## src/rtl/multi_cycle_control.sv

```systemverilog
// rtl/multi_cycle_control.sv - multi-cycle processor control FSM (optional BNE via MULTI_CYCLE_BNE_EN)
module multi_cycle_control (
  input  logic       clk,
  input  logic       rst,
  input  logic [5:0] op_in,
  input  logic [5:0] func_in,
  input  logic       zero,
  input  logic       mem_ready,
  output logic       pc_write,
  output logic [1:0] pc_src,
  output logic       ir_write,
  output logic       iord,
  output logic       mem_read,
  output logic       mem_write,
  output logic       reg_write,
  output logic       reg_dst,
  output logic       mem_to_reg,
  output logic       alu_src_a,
  output logic [1:0] alu_src_b,
  output logic [3:0] alu_cntrl,
  output logic [3:0] state,
  output logic       illegal
);

  typedef enum logic [3:0] {
    S_FETCH     = 4'd0,
    S_DECODE    = 4'd1,
    S_MEM_ADDR  = 4'd2,
    S_MEM_RD    = 4'd3,
    S_MEM_WB    = 4'd4,
    S_MEM_WR    = 4'd5,
    S_R_EXEC    = 4'd6,
    S_R_WB      = 4'd7,
    S_BRANCH    = 4'd8,
    S_JUMP      = 4'd9,
    S_ADDI_EXEC = 4'd10,
    S_ADDI_WB   = 4'd11,
    S_TRAP      = 4'd12
  } state_t;

  localparam logic [5:0] OP_RTYPE = 6'b000000;
  localparam logic [5:0] OP_LW    = 6'b100011;
  localparam logic [5:0] OP_SW    = 6'b101011;
  localparam logic [5:0] OP_ADDI  = 6'b001000;
  localparam logic [5:0] OP_BEQ   = 6'b000100;
  localparam logic [5:0] OP_J     = 6'b000010;
`ifdef MULTI_CYCLE_BNE_EN
  localparam logic [5:0] OP_BNE   = 6'b000101;
`endif

  localparam logic [3:0] ALU_ADD = 4'b0000;
  localparam logic [3:0] ALU_SUB = 4'b0001;
  localparam logic [3:0] ALU_AND = 4'b0010;
  localparam logic [3:0] ALU_SLT = 4'b0100;
  localparam logic [3:0] ALU_OR  = 4'b0101;

  state_t state_q;
  state_t state_d;
  logic   branch_ne;

  // Returns {legal, alu code} for an R-type function field.
  function automatic logic [4:0] r_decode(input logic [5:0] func);
    case (func)
      6'b100000: r_decode = {1'b1, ALU_ADD};
      6'b100010: r_decode = {1'b1, ALU_SUB};
      6'b100100: r_decode = {1'b1, ALU_AND};
      6'b100101: r_decode = {1'b1, ALU_OR};
      6'b101010: r_decode = {1'b1, ALU_SLT};
      default:   r_decode = {1'b0, ALU_ADD};
    endcase
  endfunction

  // State register; reset returns to FETCH from anywhere, TRAP included.
  always_ff @(posedge clk or posedge rst) begin
    if (rst) state_q <= S_FETCH;
    else     state_q <= state_d;
  end

`ifdef MULTI_CYCLE_BNE_EN
  // BEQ and BNE share the BRANCH state; this flag remembers which polarity was decoded.
  always_ff @(posedge clk or posedge rst) begin
    if (rst)                        branch_ne <= 1'b0;
    else if (state_q == S_DECODE)   branch_ne <= (op_in == OP_BNE);
  end
`else
  assign branch_ne = 1'b0;
`endif

  // Next-state logic; opcode/function are only looked at where they steer the path.
  always_comb begin
    state_d = state_q;
    case (state_q)
      S_FETCH:     if (mem_ready) state_d = S_DECODE;
      S_DECODE: begin
        case (op_in)
          OP_LW, OP_SW: state_d = S_MEM_ADDR;
          OP_ADDI:      state_d = S_ADDI_EXEC;
          OP_BEQ:       state_d = S_BRANCH;
`ifdef MULTI_CYCLE_BNE_EN
          OP_BNE:       state_d = S_BRANCH;
`endif
          OP_J:         state_d = S_JUMP;
          OP_RTYPE: begin
            if (func_in == 6'b000000)      state_d = S_FETCH;
            else if (r_decode(func_in)[4]) state_d = S_R_EXEC;
            else                           state_d = S_TRAP;
          end
          default:      state_d = S_TRAP;
        endcase
      end
      S_MEM_ADDR:  state_d = (op_in == OP_LW) ? S_MEM_RD : S_MEM_WR;
      S_MEM_RD:    if (mem_ready) state_d = S_MEM_WB;
      S_MEM_WB:    state_d = S_FETCH;
      S_MEM_WR:    if (mem_ready) state_d = S_FETCH;
      S_R_EXEC:    state_d = S_R_WB;
      S_R_WB:      state_d = S_FETCH;
      S_BRANCH:    state_d = S_FETCH;
      S_JUMP:      state_d = S_FETCH;
      S_ADDI_EXEC: state_d = S_ADDI_WB;
      S_ADDI_WB:   state_d = S_FETCH;
      S_TRAP:      state_d = S_TRAP;
      default:     state_d = S_FETCH;
    endcase
  end

  // Moore outputs per state; strobes are held low while reset is asserted.
  always_comb begin
    pc_write   = 1'b0;
    pc_src     = 2'b00;
    ir_write   = 1'b0;
    iord       = 1'b0;
    mem_read   = 1'b0;
    mem_write  = 1'b0;
    reg_write  = 1'b0;
    reg_dst    = 1'b0;
    mem_to_reg = 1'b0;
    alu_src_a  = 1'b0;
    alu_src_b  = 2'b00;
    alu_cntrl  = ALU_ADD;
    illegal    = 1'b0;
    case (state_q)
      S_FETCH: begin
        mem_read  = 1'b1;
        alu_src_b = 2'b01;
        ir_write  = mem_ready;
        pc_write  = mem_ready;
      end
      S_DECODE:    alu_src_b = 2'b11;
      S_MEM_ADDR: begin
        alu_src_a = 1'b1;
        alu_src_b = 2'b10;
      end
      S_MEM_RD: begin
        mem_read = 1'b1;
        iord     = 1'b1;
      end
      S_MEM_WB: begin
        reg_write  = 1'b1;
        mem_to_reg = 1'b1;
      end
      S_MEM_WR: begin
        mem_write = 1'b1;
        iord      = 1'b1;
      end
      S_R_EXEC: begin
        alu_src_a = 1'b1;
        alu_cntrl = r_decode(func_in)[3:0];
      end
      S_R_WB: begin
        reg_write = 1'b1;
        reg_dst   = 1'b1;
      end
      S_BRANCH: begin
        alu_src_a = 1'b1;
        alu_cntrl = ALU_SUB;
        pc_src    = 2'b01;
        pc_write  = branch_ne ? ~zero : zero;
      end
      S_JUMP: begin
        pc_src   = 2'b10;
        pc_write = 1'b1;
      end
      S_ADDI_EXEC: begin
        alu_src_a = 1'b1;
        alu_src_b = 2'b10;
      end
      S_ADDI_WB:   reg_write = 1'b1;
      S_TRAP:      illegal = 1'b1;
      default: ;
    endcase
    if (rst) begin
      pc_write  = 1'b0;
      ir_write  = 1'b0;
      mem_read  = 1'b0;
      mem_write = 1'b0;
      reg_write = 1'b0;
      illegal   = 1'b0;
    end
  end

  assign state = state_q;

endmodule

```

## config.mk

```make
export PLATFORM = ihp-sg13g2
export DESIGN_NAME = multi_cycle_control
export DESIGN_NICKNAME = d
export VERILOG_FILES = /design/src/rtl/multi_cycle_control.sv
export SDC_FILE = /design/constraint.sdc
export NUM_CORES = 1
export LEC_CHECK = 0
export BUFFER_PORTS_ARGS = -buffer_cell sg13g2_buf_2
export CAP_MARGIN = 25
export CORE_AREA = 18 18 81 84
export DETAILED_ROUTE_END_ITERATION = 6
export DIE_AREA = 0 0 99 102
export GPL_ROUTABILITY_DRIVEN = 0
export SKIP_CTS_REPAIR_TIMING = 1
export SYNTH_ARGS = -nofsm -noshare
export SYNTH_HDL_FRONTEND = slang
export SYNTH_SLANG_ARGS = --single-unit
export TNS_END_PERCENT = 20
```

## constraint.sdc

```tcl
create_clock -name clk -period 2.13 [get_ports clk]
set_input_delay 0.213 -clock clk [delete_from_list [all_inputs] [get_ports clk]]
set_output_delay 0.213 -clock clk [all_outputs]
set_load 0.01 [all_outputs]
```

# ---- Yosys cells after proc, flatten, opt, wreduce, memory -nomap -nowiden
# Index checks and enable logic that the tools add are counted.
dict set report totals {
  reg_bits 4
  latch_bits 0
  mem_bits_rw 0
  rom_bits 0
  in_bits 16
  memories 0
}
dict set report classes {
  addsub 0
  mul 0
  div_mod_pow 0
  order_cmp 0
  eq_ne 25
  shift 0
  muxes 31
  bitwise_logic 0
  reduce_logical 10
}
# operator n
set op_table {}
lappend op_table {{$eq 6x6->1 const B} 7}
lappend op_table {{$pmux 4 s8} 1}
lappend op_table {{$pmux 5 s5} 1}
lappend op_table {{$eq 4x4->1 const B} 5}
lappend op_table {{$mux 4} 5}
lappend op_table {{$pmux 4 s5} 1}
lappend op_table {{$eq 4x3->1 const B} 4}
lappend op_table {{$mux 1} 15}
lappend op_table {{$mux 5} 3}
lappend op_table {{$logic_not 6->1} 2}
lappend op_table {{$eq 4x2->1 const B} 2}
lappend op_table {{$pmux 4 s2} 1}
lappend op_table {{$reduce_or 2->1} 4}
lappend op_table {{$eq 6x2->1 const B} 1}
lappend op_table {{$eq 6x3->1 const B} 1}
lappend op_table {{$eq 6x4->1 const B} 1}
lappend op_table {{$ne 2x2->1 const B} 3}
lappend op_table {{$pmux 2 s3} 1}
lappend op_table {{$eq 4x1->1 const B} 1}
lappend op_table {{$logic_not 4->1} 1}
lappend op_table {{$pmux 2 s2} 1}
lappend op_table {{$reduce_or 4->1} 1}
lappend op_table {{$mux 3} 1}
lappend op_table {{$pmux 1 s3} 1}
lappend op_table {{2 further kinds} 2}

# ---- Depth between registers and ports, before layout
dict set report depth {
  depth_word 9
  ltp_mapped 6
  mapped_depth_nobuf 5
}

# ---- Worst setup path after synthesis
# No wires, ideal clock.
dict set report synth_path {
  path_kind {register -> output}
  from {register state_q[2], in the netlist state[2]}
  to {output alu_cntrl[1]}
  t_arrival_ns 0.768
  t_required_ns 1.917
  path_slack_ns 1.149
  path_stages_with_launch 6
  path_buffers 1
  path_cell_list {dfrbpq_1 -> buf_2 -> nand2_1 -> nor2_1 -> nand2_1 -> nor3_1}
}
dict set report synth_via {
  elab_chain_len 2
  elab_cells_between_ends 3
  cone_classes {eq/ne: 2; mux: 1}
}
# item line_no
set synth_lines {}
lappend synth_lines {{start, declared} 57} ;# state_t state_q;
lappend synth_lines {{start signal, assigned} 76} ;# else state_q <= state_d;
lappend synth_lines {{$eq 4x4->1 or $eq 4x3->1 (tied branches)} 141} ;# case (state_q)
lappend synth_lines {{$pmux 4 s2 *} 141}
lappend synth_lines {{end, declared} 20} ;# output logic [3:0] alu_cntrl,
# Every way passes the cells marked *; elsewhere a longest branch is shown, timed or not.

# ---- Final worst setup path
dict set report layout_path {
  from {register state_q[2], in the netlist state[2]}
  to {output illegal}
}
dict set report layout_via {
  elab_chain_len 3
}
# item line_no
set layout_lines {}
lappend layout_lines {{$eq 4x4->1} 141}
lappend layout_lines {{$mux 1} 141}
lappend layout_lines {{$mux 1} 191} ;# if (rst) begin
lappend layout_lines {{end, declared} 22} ;# output logic illegal
# No other way between the ends.

==> impl_metrics.csv <==
group,metric,value,unit
placement,dp_hpwl,3000,um
global_routing,grt_first_pass_wirelength,5720,um
power,power_density,410,mW/mm^2
synthesis,syn_avg_cell_area,10.7,sq um
floorplan,core,0.00401,sq mm
clock_network,cts-root-buf,"buf_2",
timing,finalWorstSetupSlack,0.760,ns
floorplan,taps,0,
route,routed_wl,3580,um
route,vias_per_cell,5.80,
synthesis,ys_seq_area_frac,0.157,
floorplan,io_pins,38,
timing,finalCriticalPeriod,1.37,ns
power,power.leakage,154,nW
clock_network,clk_pin_slew,0.03,ns
cells_and_area,antenna-diode-count,0,
route,wl_metal2,2010,um
global_routing,track_usage,0.0503,
setup_path,cp-end-kind,"output pin",
clock_network,clk_latency,0.14,ns
route,vias,911,
floorplan,die-area,0.0101,sq mm
synthesis,synthCells,117,
cells_and_area,area_delta_synth_final,26.9,%
clock_network,htree_levels,1,
timing,timing.fmax,730,MHz
worst_hold_path,min_path_type,"in2reg",
cells_and_area,final_util,0.395,
cells_and_area,layout_commonest_cell,"buf_2",
timing,final.setup_skew,0.00497,ns
power,max-vdd-ir-drop,3.57,mV
placement,io_buffers,36,
setup_path,r2r_start,"state[0]$_DFFE_PP0P_",
floorplan,die_y,102,um
timing,setup_viol,0,
route,metal4_wirelength,60,um
clock_network,cts_tree,"built",
timing,hold_ws,0.345,ns
route,routedWlPerCell,22.8,um
route,final_antenna_net_count,0,
route,top_layer,"Metal4",
timing,fin_crit_sh,0.643,
global_routing,antenna_found_initial,0,
floorplan,num_rows,17,
setup_path,worst-path-max-fanout,8,
synthesis,synth_warnings,1,
global_routing,grt-ovfl-total,0,
timing,finalMaxSlewViolations,0,
timing,finalHoldViolCount,0,
placement,pre_cts_ws,0.927,ns
setup_path,worstPathArrival,1.16,ns
flow_run,max_cap_viol_count,0,
cells_and_area,drive_gt1_frac,0.268,
floorplan,start_util,0.311,
setup_path,crit_end,"illegal",
route,wl_metal3,1500,um
synthesis,netlist_area,0.00125,sq mm
setup_path,cp_data_required_time,1.92,ns
cells_and_area,largest_reg_flops,4,
synthesis,synth_cell_type_count,29,
setup_path,rrSetupSlack,1.00,ns
setup_path,r2r_end,"state[1]$_DFFE_PP0P_",
setup_path,critPathLaunch,"state[2]$_DFFE_PP0P_",
cells_and_area,fin_nets,175,
floorplan,die_x,99,um
clock_network,cts_buffers,3,
global_routing,grt_max_degree,9,
clock_network,cts_sinks,4,
timing,slew_headroom,0.918,
cells_and_area,layout_common_cells,"buf_2 (39), nor2_1 (17), o21ai_1 (10), nand2_1 (10), nor3_1 (9)",
route,drtIter0Drc,59,
synthesis,syn_nets,133,
timing,worstMarginPinSlew,0.206,ns
setup_path,startpoint_type,"register",
setup_path,path_class,"reg2out",
route,dr.pass1.iters,4,
timing,rsz0062_at_grt,"false",
clock_network,clock_path_buffers,2,
setup_path,r2r_cells,6,
timing,drv_fanout,0,
status,outcome,"finished, final reports clean",
timing,finalSetupTns,0,ns
route,drc,0,
global_routing,grt_pass1_vias,938,
synthesis,ys_ff_latch,4,
power,totalPowerFinal,0.000650,W
## logic make-up (layout without fill, tap and decap cells)
kind of cell | Yosys count | after routing | share of synthesized area
buf+inv | 13 | 53 | 0.0858
xor+xnor | 2 | 2 | 0.0233
mux | 1 | 1 | 0.0145
other cells | 1 | 1 | 0.00581
flops | 4 | 4 | 0.157
compound gates | 26 | 26 | 0.208
simple gates | 70 | 70 | 0.506
## worst min path at each step
| stage | startpoint | end | slack, ns | cells past startpoint |
|---|---|---|---|---|
| 6_report | op_in[4] | state[2]$_DFFE_PP0P_ | 0.35 | 3 |
| 5_1_grt | op_in[4] | state[2]$_DFFE_PP0P_ | 0.37 | 3 |
| 4_1_cts | op_in[4] | state[2]$_DFFE_PP0P_ | 0.33 | 3 |
| 3_5_place_dp | state[3]$_DFFE_PP0P_ | state[0]$_DFFE_PP0P_ | 0.39 | 2 |
| 3_3_place_gp | state[3]$_DFFE_PP0P_ | state[0]$_DFFE_PP0P_ | 0.37 | 2 |
| 2_1_floorplan | mem_ready | state[1]$_DFFE_PP0P_ | 0.35 | 2 |
## report_power, final
group | internal [W] | total, W | switching [W]
sequential | 0.000147 | 0.000170 | 0.0000229
combinational | 0.000186 | 0.000432 | 0.000246
clock | 0.0000275 | 0.0000485 | 0.0000209
total | 0.000361 | 0.000650 | 0.000289
## synth_stat cells
master | n | area share
nor3_1 | 9 | 0.065
a22oi_1 | 5 | 0.043
buf_2 | 1 | 0.0073
dfrbpq_1 | 4 | 0.16
inv_1 | 7 | 0.031
or4_1 | 1 | 0.012
buf_4 | 1 | 0.012
nor2b_1 | 3 | 0.022
o21ai_1 | 10 | 0.073
a221oi_1 | 2 | 0.023
nand2_1 | 10 | 0.058
a21o_1 | 1 | 0.010
or2_1 | 3 | 0.022
and2_1 | 4 | 0.029
buf_1 | 3 | 0.017
nand2_2 | 1 | 0.0087
nand3_1 | 3 | 0.022
buf_8 | 1 | 0.019
mux2_1 | 1 | 0.015
nand4_1 | 1 | 0.0087
a21oi_1 | 8 | 0.058
tielo | 1 | 0.0058
xor2_1 | 1 | 0.012
xnor2_1 | 1 | 0.012
nor2_1 | 17 | 0.099
nor4_1 | 4 | 0.035
or3_1 | 6 | 0.061
nand2b_1 | 6 | 0.044
nor2b_2 | 2 | 0.020
## routing by layer
layer | global-route usage | vias up
Metal1 | - | 489
Metal2 | 0.134 | 400
Metal3 | 0.0728 | 22
Metal4 | 0 | 0
Metal5 | 0 | -
## stage by stage
stage                     area [sq um]  instances
after floorplan                   1250        117
after global placement            1560        154
after detailed placement          1560        154
after CTS                         1580        157
after global routing              1580        157
final                             1580        157
## layout make-up
type	instances	area, sq um
flip-flops and latches	4	196
repair buffers	43	377
inverters	7	38.1
tie cells	1	7.26
clock buffers	3	27.2
multi-input cells	99	938
fillers	286	2430
## critical path, stage by stage, from the launching register on
cell and delay [ns]:
dfrbpq_1 0.24, buf_1 0.19, inv_1 0.12, nor4_1 0.24, and2_1 0.14, buf_2 0.08
(Power assumes the default switching activity.)
